<file path="config.mk">
export PLATFORM = ihp-sg13g2
export DESIGN_NAME = pulse_sequencer
export DESIGN_NICKNAME = d
export VERILOG_FILES = /design/src/rtl/pulse_sequencer.sv
export SDC_FILE = /design/constraint.sdc
export NUM_CORES = 1
export LEC_CHECK = 0
export BUFFER_PORTS_ARGS = -buffer_cell sg13g2_buf_4
export CORE_MARGIN = 20
export CORE_UTILIZATION = 55
export CTS_CLUSTER_SIZE = 6
export DETAILED_ROUTE_END_ITERATION = 6
export PLACE_DENSITY = 0.82
export SYNTH_ARGS = -nofsm -noshare
export SYNTH_HDL_FRONTEND = slang
export SYNTH_SLANG_ARGS = --single-unit
</file>
<file path="constraint.sdc">
create_clock -name clk -period 4.4 [get_ports clk]
set_clock_uncertainty 0.05 [all_clocks]
set_input_delay 0.88 -clock clk [delete_from_list [all_inputs] [get_ports clk]]
set_output_delay 0.88 -clock clk [all_outputs]
set_load 0.01 [all_outputs]
</file>
<file path="src/rtl/pulse_sequencer.sv">
// pulse_sequencer: collects 11-byte UART command frames and plays a HIGH/LOW/IMP/STOP
// pulse pattern, each phase timed in ticks, repeated rep_no times.
module pulse_sequencer #(
  parameter int unsigned TIMEOUT_TICKS = 50,
  parameter logic [7:0]  CMD_START     = 8'h01,
  parameter logic [7:0]  CMD_ABORT     = 8'h02
) (
  input  logic       clk,
  input  logic       rst,
  input  logic       rx_valid,
  input  logic [7:0] Rx_Byte,
  input  logic       tick,
  input  logic       abort,
  output logic       drive_high,
  output logic       drive_imp,
  output logic [2:0] phase,
  output logic       busy,
  output logic [7:0] rep_left,
  output logic       frame_ok,
  output logic       frame_err,
  output logic       done
);

  typedef enum logic [2:0] {
    S_IDLE = 3'd0,
    S_HIGH = 3'd1,
    S_LOW  = 3'd2,
    S_IMP  = 3'd3,
    S_STOP = 3'd4
  } state_t;

  localparam logic [15:0] TO_LAST  = 16'(TIMEOUT_TICKS - 1);
  localparam logic [3:0]  LAST_IDX = 4'd10;

  state_t      state, state_nx;
  logic [3:0]  idx;
  logic [15:0] to_cnt;
  logic [15:0] ph_cnt;
  logic [15:0] ph_dur;
  logic [7:0]  sh_cmd, sh_rep;
  logic [15:0] sh_high, sh_low, sh_imp, sh_stop;
  logic [15:0] act_high, act_low, act_imp, act_stop;
  logic        frame_end, timeout, ph_exit, load;
  logic [7:0]  rep_nx;
  logic        ok_nx, err_nx, done_nx;

  // Byte 10 only closes the frame; its value carries no field.
  assign frame_end = rx_valid && (idx == LAST_IDX);
  assign timeout   = !rx_valid && tick && (idx != 4'd0) && (to_cnt == TO_LAST);

  always_comb begin
    case (state)
      S_HIGH:  ph_dur = act_high;
      S_LOW:   ph_dur = act_low;
      S_IMP:   ph_dur = act_imp;
      S_STOP:  ph_dur = act_stop;
      default: ph_dur = 16'd0;
    endcase
  end

  // A zero-length phase exits immediately, so it is held for exactly one clk.
  assign ph_exit = (state != S_IDLE) && (ph_cnt == ph_dur);

  always_comb begin
    state_nx = state;
    rep_nx   = rep_left;
    ok_nx    = 1'b0;
    err_nx   = 1'b0;
    done_nx  = 1'b0;
    load     = 1'b0;
    if (abort) begin
      state_nx = S_IDLE;
      rep_nx   = 8'd0;
    end else begin
      if (ph_exit) begin
        case (state)
          S_HIGH: state_nx = S_LOW;
          S_LOW:  state_nx = S_IMP;
          S_IMP:  state_nx = S_STOP;
          S_STOP: begin
            if (rep_left > 8'd1) begin
              rep_nx   = rep_left - 8'd1;
              state_nx = S_HIGH;
            end else begin
              rep_nx   = 8'd0;
              done_nx  = 1'b1;
              state_nx = S_IDLE;
            end
          end
          default: state_nx = S_IDLE;
        endcase
      end
      if (frame_end) begin
        if ((state == S_IDLE) && (sh_cmd == CMD_START)) begin
          load   = 1'b1;
          ok_nx  = 1'b1;
          rep_nx = sh_rep;
          if (sh_rep != 8'd0) state_nx = S_HIGH;
          else                done_nx  = 1'b1;
        end else if ((state != S_IDLE) && (sh_cmd == CMD_ABORT)) begin
          ok_nx    = 1'b1;
          state_nx = S_IDLE;
          rep_nx   = 8'd0;
          done_nx  = 1'b0;
        end else begin
          err_nx = 1'b1;
        end
      end
      if (timeout) err_nx = 1'b1;
    end
  end

  always_ff @(posedge clk or posedge rst) begin
    if (rst) state <= S_IDLE;
    else     state <= state_nx;
  end

  always_ff @(posedge clk or posedge rst) begin
    if (rst) begin
      idx       <= 4'd0;
      to_cnt    <= 16'd0;
      ph_cnt    <= 16'd0;
      sh_cmd    <= 8'd0;
      sh_rep    <= 8'd0;
      sh_high   <= 16'd0;
      sh_low    <= 16'd0;
      sh_imp    <= 16'd0;
      sh_stop   <= 16'd0;
      act_high  <= 16'd0;
      act_low   <= 16'd0;
      act_imp   <= 16'd0;
      act_stop  <= 16'd0;
      rep_left  <= 8'd0;
      frame_ok  <= 1'b0;
      frame_err <= 1'b0;
      done      <= 1'b0;
    end else begin
      rep_left  <= rep_nx;
      frame_ok  <= ok_nx;
      frame_err <= err_nx;
      done      <= done_nx;

      if (abort)         idx <= 4'd0;
      else if (rx_valid) idx <= (idx == LAST_IDX) ? 4'd0 : idx + 4'd1;
      else if (timeout)  idx <= 4'd0;

      if (abort || rx_valid || timeout || (idx == 4'd0)) to_cnt <= 16'd0;
      else if (tick)                                       to_cnt <= to_cnt + 16'd1;

      if (state_nx != state)                             ph_cnt <= 16'd0;
      else if (tick && !ph_exit && (state != S_IDLE))    ph_cnt <= ph_cnt + 16'd1;

      // A discarded partial frame leaves no stale bytes behind.
      if (abort || timeout) begin
        sh_cmd  <= 8'd0;
        sh_rep  <= 8'd0;
        sh_high <= 16'd0;
        sh_low  <= 16'd0;
        sh_imp  <= 16'd0;
        sh_stop <= 16'd0;
      end else if (rx_valid) begin
        case (idx)
          4'd0:    sh_cmd        <= Rx_Byte;
          4'd1:    sh_rep        <= Rx_Byte;
          4'd2:    sh_high[7:0]  <= Rx_Byte;
          4'd3:    sh_high[15:8] <= Rx_Byte;
          4'd4:    sh_low[7:0]   <= Rx_Byte;
          4'd5:    sh_low[15:8]  <= Rx_Byte;
          4'd6:    sh_imp[7:0]   <= Rx_Byte;
          4'd7:    sh_imp[15:8]  <= Rx_Byte;
          4'd8:    sh_stop[7:0]  <= Rx_Byte;
          4'd9:    sh_stop[15:8] <= Rx_Byte;
          default: ;
        endcase
      end

      if (load) begin
        act_high <= sh_high;
        act_low  <= sh_low;
        act_imp  <= sh_imp;
        act_stop <= sh_stop;
      end
    end
  end

  assign phase      = 3'(state);
  assign busy       = (state != S_IDLE);
  assign drive_high = (state == S_HIGH) && (act_high != 16'd0);
  assign drive_imp  = (state == S_IMP) && (act_imp != 16'd0);

endmodule

</file>
Word-level counts from Yosys, hierarchy flattened:

Cells that the tools add are included.

* bits in registers: 194
* input port bits: 13
* output and inout bits: 17
* word-level logic and storage cells: 160

* equal/unequal tests: 19
* $add $sub $neg: 4
* reduce and logical (&&, ||, !) cells: 48
* $lt $le $gt $ge: 1
* muxes and demuxes: 66

Operator list (count)
* 16-bit 2-to-1 mux: 12
* 8-bit 2-to-1 mux: 21
* 16-bit case mux with 4 select lines: 1
* 16-bit by 1-bit adder with 16-bit output (second input constant): 2
* 16-bit nonzero test: 2
* 2-bit nonzero test: 13
* 1-bit 2-to-1 mux: 21
* 2-bit AND reduction: 10
* 3-bit 2-to-1 mux: 6
* 16-bit equality test: 1
* 16-bit by 6-bit equality test with 1-bit output (second input constant): 1
* 4-bit by 3-bit equality test with 1-bit output (second input constant): 4
* 4-bit 2-to-1 mux: 4
* 4-bit equality test (second input constant): 3
* 3-bit case mux with 4 select lines: 1
* 1-bit logical AND: 11
* 4-bit by 2-bit equality test with 1-bit output (second input constant): 2
* 8-bit by 1-bit equality test with 1-bit output (second input constant): 1
* 8-bit by 2-bit equality test with 1-bit output (second input constant): 1
* 8-bit by 1-bit greater-than comparator with 1-bit output (second input constant): 1
* 8-bit nonzero test: 1
* 8-bit by 1-bit subtractor with 8-bit output (second input constant): 1
* 3-bit by 2-bit equality test with 1-bit output (second input constant): 2
* 3-bit nonzero test: 2
* other kinds (10): 14

Longest topological paths before layout:

Gate-level depths: netlist of run 1.

* depth after elaboration: 11
* gate-level depth with buffers: 13
* mapped depth without buffers: 8

Worst setup path before layout of run 1:

OpenSTA, ideal clock, no wires.

* path type: input to register
* start point: in tick
* end point: reg to_cnt[15]
* setup time: 0.122 ns
* data required time: 4.228 ns
* path buffers: 1
* cell stages on the path: 9
* data arrival time: 2.038 ns
* slack: 2.190 ns
* path through: and4_1 > and3_1 > nand3_1 > nor2_1 > and4_1 > buf_1 > nand4_1 > xor2_1 > nor2_1

* cells in the longest elaborated chain, start to end: 6
* elaborated cells between the ends (all ways): 7
* classes of those cells: 1 x mux; 6 x reduce/logical

RTL lines
* from (decl): RTL line 12 `input logic tick,`
* 1-bit logical AND (3 in series): RTL line 49 `assign timeout = !rx_valid && tick && (idx != 4'd0) && (to_cnt == TO_LAST);`
* 1-bit logical OR (2 in series): RTL line 147 `if (abort || rx_valid || timeout || (idx == 4'd0)) to_cnt <= 16'd0;`
* 16-bit 2-to-1 mux / 2-bit nonzero test (equally long branches)
* to (signal assigned): RTL line 148 `else if (tick) to_cnt <= to_cnt + 16'd1;`
* to (decl): RTL line 37 `logic [15:0] to_cnt;`

Parallel ways exist; a longest one is shown, timed or not.
A chain may end at the register's enable or synchronous reset.

Final worst setup path of run 1:

* start point: reg state[0], in the netlist phase[0]
* end point: reg rep_left[4]

* cells in the longest elaborated chain, start to end: 9
* elaborated cells between the ends (all ways): 17
* classes of those cells: 5 x eq/ne; 7 x mux; 5 x reduce/logical

RTL lines
* from (decl): RTL line 35 `state_t state, state_nx;`
* from (signal assigned): RTL line 115 `else state <= state_nx;`
* 3-bit equality test, or another cell as far along: RTL line 52, 76
* 16-bit case mux with 4 select lines: RTL line 52 `case (state)`
* 16-bit equality test: RTL line 62 `assign ph_exit = (state != S_IDLE) && (ph_cnt == ph_dur);`
* 1-bit logical AND: RTL line 62
* 8-bit 2-to-1 mux: RTL line 75 `if (ph_exit) begin`
* 8-bit 2-to-1 mux: RTL line 100 `end else if ((state != S_IDLE) && (sh_cmd == CMD_ABORT)) begin`
* 8-bit 2-to-1 mux: RTL line 94 `if ((state == S_IDLE) && (sh_cmd == CMD_START)) begin`
* 8-bit 2-to-1 mux (*): RTL line 93 `if (frame_end) begin`
* 8-bit 2-to-1 mux (*): RTL line 71 `if (abort) begin`
* named net rep_nx[4]: RTL line 44 `logic [7:0] rep_nx;`
* to (signal assigned): RTL line 138 `rep_left <= rep_nx;`
* to (decl): RTL line 18 `output logic [7:0] rep_left,`

The timed path passes the listed nets; every way through them passes the cells marked *.

==> metrics.md, run 1 <==
| Metric | Value |
|---|---|
| Outcome | finished, violations left |
| Failing checks | max-fanout violations |
| Clock Latency Late Sink | 370 ps |
| Cell variety after synth | 34 |
| Final Cycle Share | 61.2% |
| Yosys reg bits | 194 |
| Crit-path slowest cell | o21ai_1 |
| Leak | between 800 and 900 nW |
| Unrepaired setup endpoints after global routing | false |
| CTS resizes | 0 |
| Via Count | ~7700 |
| Placement Cell Area | between 0.015 and 0.02 mm2 |
| Slew HR | 78.3% |
| # Max-Cap Violations | 0 |
| Clock Sinks | 194 |
| Fmax | between 300 and 400 MHz |
| Crit path kind | register to register |
| # IOs | 30 |
| Yosys top cell area share | 52.6% |
| Average wire per standard cell | about 30 um |
| Rows | 47 |
| Avg Inst Size Synth | 17.9 um2 |
| Area leader, netlist | dfrbpq_1 |
| Worst path max stage delay | roughly 400 ps |
| Routed wl Metal4 | 1.55 mm |
| First-pass GRT wire length | ~53 mm |
| CP Data Arrival Time | 2880 ps |
| Hold_buf cts | 0 |
| Syn Inst Count | around 1000 |
| Share of post-route cells with drive strength above 1 | 7.82% |
| CTS tree | done |
| Pwr dens | 213 mW/mm2 |
| Final slew viol count | 0 |
| Hold Vio Cnt, Final | 0 |
| Net Count, Synth | 1022 |
| Post-layout nets | around 1100 |
| Fin util | 61.6% |
| GRT Util Overall | 9.27% |
| DRT Metal2 WL | around 17 mm |
| YS warnings | 1 |
| Initial antenna violation count | 0 |
| Most common cell after layout, fill and taps aside | dfrbpq_1 |
| Starting Density | 56.2% |
| Core area | 0.0321 mm2 |
| Vias per cell | 6.96 |
| Most frequent cells in the layout | dfrbpq_1, nand2_1, buf_1 |
| H-tree depth | 5 |
| DRC errors left | 0 |
| Die Y | 221 um |
| Die Width | 221 um |
| Vias in the first global route | 7696 |
| Critical path capture point type | register |
| Setup TNS | 0 ps |
| Worst-path fanout max | 8 |
| Max clock buf depth | 3 |
| Fill cells | 1566 |
| Hold WC Path Type | register to register |
| Ant. Diodes | 0 |
| Root buffer cell | buf_8 |
| Port Buffers | 29 |
| Most frequent CP cell | buf_1 |
| Drt pass-1 iters | 5 |
| VDD IR max | roughly 2.6 mV |
| Pin count of the biggest net entering global routing | 17 |
| Initial DRC Count | 539 |
| Hpwl dp | ~25 mm |
| Routability cong. | between 0.4 and 0.5 |
| Worst-path cell chain | buf_1 -> buf_1 -> buf_1 -> mux2_1 -> nand2_1 -> a21o_1 -> nand4_1 -> nor4_1 -> nand3_1 -> o21ai_1 -> a22oi_1 |
| Tightest Pin Transition | around 540 ps |
| Register area share after synthesis | between 50% and 60% |
| Post-synth top flop | dfrbpq_1 |
| Die Area | between 0.04 and 0.05 mm2 |
| Area grow syn2layout | 9.56% |
| Max-fanout violation count | 1 |
| Final antenna-violating net count | 0 |
| Cell area after synthesis | 0.0181 mm2 |
| Setup Fix Bufs, Post-CTS | 0 |
| Clock Pin Slew Worst Setup and Hold Paths | ~30 ps |
| Setup-failing EPs final | 0 |
| Critical Path Start Type | register |
| Min cycle time layout | between 2000 and 3000 ps |
| DR WL Metal3 | 14.8 mm |
| Tapcell count | 0 |
| Grt ovf | 0 |
| Top cells by area, synth | dfrbpq_1, mux2_1, nand2_1, a21oi_1, nor2b_1 |
| Fin area | 0.0198 mm2 |
| CP required | 4580 ps |
| Routed WL | 33.4 mm |
| CTS buffer count | 49 |
[report_power, final]
group	total, mW	internal [mW]	switching (mW)
Sequential	2.45	2.43	0.0161
Combinational	0.157	0.0500	0.107
Clock	1.62	1.08	0.538
Total	4.22	3.56	0.662
[path summary, 6_finish.rpt]
kind                                  from           to  slack [ps]  cells past startpoint
worst max-delay path              phase[0]  rep_left[4]        1710                     11
worst min-delay path            sh_imp[11]   sh_imp[11]         250                      2
worst max register to register    phase[0]  rep_left[4]        1710                     11
worst min register to register  sh_imp[11]   sh_imp[11]         250                      2
max in group asynchronous              rst   ph_cnt[11]        2400                      7
min in group asynchronous              rst  sh_high[13]         740                      2
[per-layer routing]
| metal | GRT usage, % | vias up | share of wire, % |
|---|---|---|---|
| Metal4 | 0.317 | 0 | 4.6 |
| Metal3 | 14.3 | 266 | 44 |
| Metal1 | - | 3863 | - |
| Metal5 | 0 | - | 0 |
| Metal2 | 23.6 | 3619 | 51 |
[Yosys cell counts, types with 12 or more instances]
cell	count
a21o_1	22
a21oi_1	84
a221oi_1	13
a22oi_1	30
and2_1	26
buf_1	39
buf_2	18
buf_4	12
dfrbpq_1	194
inv_1	17
mux2_1	87
nand2_1	136
nand2b_1	16
nand3_1	32
nand4_1	25
nor2_1	59
nor2b_1	69
nor3_1	12
nor4_1	18
o21ai_1	27
[sequential cells by signal, indices dropped and copies added, names as in the netlist]
register   cells
act_high      16
act_imp       16
act_low       16
act_stop      16
done           1
frame_err      1
frame_ok       1
idx            4
ph_cnt        16
phase          3
rep_left       8
sh_cmd         8
sh_high       16
sh_imp        16
sh_low        16
sh_rep         8
sh_stop       16
to_cnt        16
[cell families after synthesis]
| kind of cell | after synthesis | synth area share (%) |
|---|---|---|
| buf+inv | 97 | 5.87 |
| mux | 87 | 8.74 |
| compound gates | 177 | 10.0 |
| simple gates | 436 | 21.3 |
| xor+xnor | 18 | 1.45 |
| flops | 194 | 52.6 |
[area by class of cell]
class / instances / area [um2] / area share [%]
flip-flops and latches: 194 / 9500 / 48.0
clock buffers: 49 / 1500 / 7.60
inverters: 17 / 94.3 / 0.477
clock inverters: 2 / 10.9 / 0.0550
repair buffers: 133 / 1180 / 5.95
multi-input cells: 718 / 7500 / 37.9
[critical path, delay by kind of cell (launching register included)]
| family | cells | cell delay (ps) |
|---|---|---|
| AOI/OAI and AO/OA | 3 | 680 |
| buffers and inverters | 3 | 580 |
| DFF | 1 | 260 |
| muxes | 1 | 220 |
| and+or+nand+nor | 4 | 760 |
[per-stage QoR]
| step | std cells | worst slack (ps) | hold WS, ps | power, mW |
|---|---|---|---|---|
| global placement | 1062 | 1620 | 234 | 2.62 |
| finish | 1113 | 1710 | 250 | 4.22 |
| CTS | 1113 | 1750 | 251 | 4.23 |
| global route | 1113 | 1510 | 264 | 4.32 |
| detailed placement | 1062 | 1490 | 242 | 2.62 |
| floorplan | 1009 | 1590 | 223 | 2.58 |
Power figures use the tool's default switching activity.
==> run 2, diff against run 1 <==
- PLACE_DENSITY: 0.82 -> 0.79
- clock period: 4.4 -> 2.8 ns (I/O delays scaled with it)
==> metrics.md, run 2 (synthesized netlist as in run 1, its figures left out) <==
| Metric | Value |
|---|---|
| Ant. Diodes | 0 (unchanged) |
| Hold Vio Cnt, Final | 0 (unchanged) |
| Drt pass-1 iters | 5 (unchanged) |
| CTS buffer count | 49 (unchanged) |
| DRC errors left | 0 (unchanged) |
| Die Width | 221 um (unchanged) |
| HP Start | sh_cmd[7] (was sh_imp[11]) |
| Hpwl dp | 25.2 mm (was 24.9 mm) |
| Comb power frac | 3.7% (about the same) |
| Unrepaired setup endpoints after global routing | false (unchanged) |
| Setup TNS | 0 ps (unchanged) |
| Rows | 47 (unchanged) |
| Critical path capture point type | register (unchanged) |
| First-pass GRT wire length | 51.8 mm (was 52.5 mm) |
| Clock Pin Slew Worst Setup and Hold Paths | 30 ps (about the same) |
| Final Cycle Share | 85.0% (was 61.2%) |
| Reg-to-reg slack, setup | 420 ps (was 1710 ps) |
| Worst-path fanout max | 8 (unchanged) |
| Sequential Power Share | 57.9% (about the same) |
| Routability cong. | 0.516 (was 0.500) |
| GRT Util Overall | 9.19% (was 9.27%) |
| Leak | 899 nW (was 898 nW) |
| Starting Density | 56.2% (unchanged) |
| CP startpoint | phase[1] (was phase[0]) |
| Tightest Pin Transition | 619 ps (was 544 ps) |
| Grt Metal3 use | 15.0% (was 14.3%) |
| Pre-CTS setup slack | 176 ps (was 1490 ps) |
| Fmax | 420 MHz (was 371 MHz) |
| Net switching power | 1.05 mW (was 0.662 mW) |
| Outcome | finished, violations left (unchanged) |
| Vias per cell | 6.93 (was 6.96) |
| Register area | 0.00950 mm2 (unchanged) |
| Setup ws final | 419 ps (was 1710 ps) |
| # Max-Cap Violations | 0 (unchanged) |
| Clk pwr share | 38.4% (was 38.3%) |
| CP required | 2980 ps (was 4580 ps) |
| Clock Latency Late Sink | 370 ps (about the same) |
| Die Area | 0.0489 mm2 (unchanged) |
| Die Y | 221 um (unchanged) |
| Most common cell after layout, fill and taps aside | dfrbpq_1 (unchanged) |
| Setup Fix Bufs, Post-CTS | 0 (unchanged) |
| Hold_buf cts | 0 (unchanged) |
| H-tree depth | 5 (unchanged) |
| R2r startpoint | phase[1] (was phase[0]) |
| Final hold slack | 246 ps (was 250 ps) |
| Setup-failing EPs final | 0 (unchanged) |
| Clock Sinks | 194 (unchanged) |
| Crit path kind | register to register (unchanged) |
| GR Util Metal4 | 0.317% (unchanged) |
| Multi-input combinational cell area | 0.00750 mm2 (unchanged) |
| Area grow syn2layout | 9.95% (was 9.56%) |
| VDD IR max | 15.3 mV (was 2.61 mV) |
| Net Sw Frac | 15.7% (about the same) |
| Post-layout nets | 1130 (was 1126) |
| Share of post-route cells with drive strength above 1 | 8.77% (was 7.82%) |
| Final antenna-violating net count | 0 (unchanged) |
| Final slew viol count | 0 (unchanged) |
| Failing checks | max-fanout violations (unchanged) |
| Average wire per standard cell | 30.0 um (about the same) |
| Internal power | 5.60 mW (was 3.56 mW) |
| Hold WC Path Type | register to register (unchanged) |
| Root buffer cell | buf_8 (unchanged) |
| Grt ovf | 0 (unchanged) |
| Max clock buf depth | 3 (unchanged) |
| Metal2 GRT Util | 22.3% (was 23.6%) |
| CTS tree | done (unchanged) |
| Pin count of the biggest net entering global routing | 17 (unchanged) |
| Initial antenna violation count | 0 (unchanged) |
| Initial DRC Count | 470 (was 539) |
| Max-fanout violation count | 1 (unchanged) |
| Via Count | 7741 (was 7748) |
| Min cycle time layout | 2380 ps (was 2690 ps) |
| CTS resizes | 0 (unchanged) |
| Tapcell count | 0 (unchanged) |
| Vias in the first global route | 7593 (was 7696) |
| Pwr dens | 335 mW/mm2 (was 213 mW/mm2) |
| Most frequent cells in the layout | dfrbpq_1, nand2_1, buf_1 (unchanged) |
| Slew HR | 75.3% (was 78.3%) |
| Fill cells | 1555 (was 1566) |
| # IOs | 30 (unchanged) |
| Routed WL | 33.5 mm (was 33.4 mm) |
| Critical Path Start Type | register (unchanged) |
| Port Buffers | 29 (unchanged) |
| CP Data Arrival Time | 2560 ps (was 2880 ps) |
| Core area | 0.0321 mm2 (unchanged) |
| GR peak layer | Metal2 (unchanged) |
==> run 2: cell types whose count changed in the layout (fill, tap and decap cells not counted) <==
cell | previous run | this run
buf_1 | 103 | 96
buf_4 | 29 | 33
buf_2 | 1 | 8
==> run 2: final timing paths <==
check,end,cells after the start
setup / recovery,ph_cnt[2],12
hold / removal,sh_cmd[7],2
setup reg to reg,ph_cnt[2],12
hold reg to reg,sh_cmd[7],2
max in group asynchronous,sh_stop[1],5
min in group asynchronous,to_cnt[8],2
==> run 2: power groups by stage <==
stage,Sequential (mW),Clock [mW],Combinational [mW]
floorplan,3.88,0,0.173
global placement,3.88,0,0.238
detailed placement,3.88,0,0.244
CTS,3.85,2.56,0.246
global route,3.85,2.67,0.274
finish,3.85,2.55,0.247
==> run 2: per-stage QoR <==
| step | total power [mW] | instances | instance area, um2 | util, % |
|---|---|---|---|---|
| 4_1_cts | 6.65 | 1117 | 19900 | 61.8 |
| 3_3_place_gp | 4.12 | 1065 | 18300 | 57.0 |
| 6_report | 6.64 | 1117 | 19900 | 61.8 |
| 3_5_place_dp | 4.12 | 1066 | 18300 | 57.1 |
| 5_1_grt | 6.79 | 1117 | 19900 | 61.8 |
| 2_1_floorplan | 4.05 | 1009 | 18100 | - |
==> run 2: final cells by class <==
class | count | area share (%)
flip-flops and latches | 194 | 47.9
multi-input cells | 718 | 37.8
clock buffers | 49 | 7.57
repair buffers | 137 | 6.29
inverters | 17 | 0.475
clock inverters | 2 | 0.0548
==> run 2: routing by layer <==
layer / wire length (um) / part of all wire [%]
Metal2: 16500 / 49
Metal4: 1710 / 5.1
Metal5: 85 / 0.25
Metal3: 15200 / 46
==> run 2: critical path: stages (launching register included) <==
cell	delay [ps]
dfrbpq_1	250
buf_1	170
buf_1	170
buf_1	180
mux2_1	190
nand2_1	60
a21o_1	130
nand4_1	120
nor4_2	280
a21o_2	220
buf_1	190
o21ai_1	110
a221oi_1	120
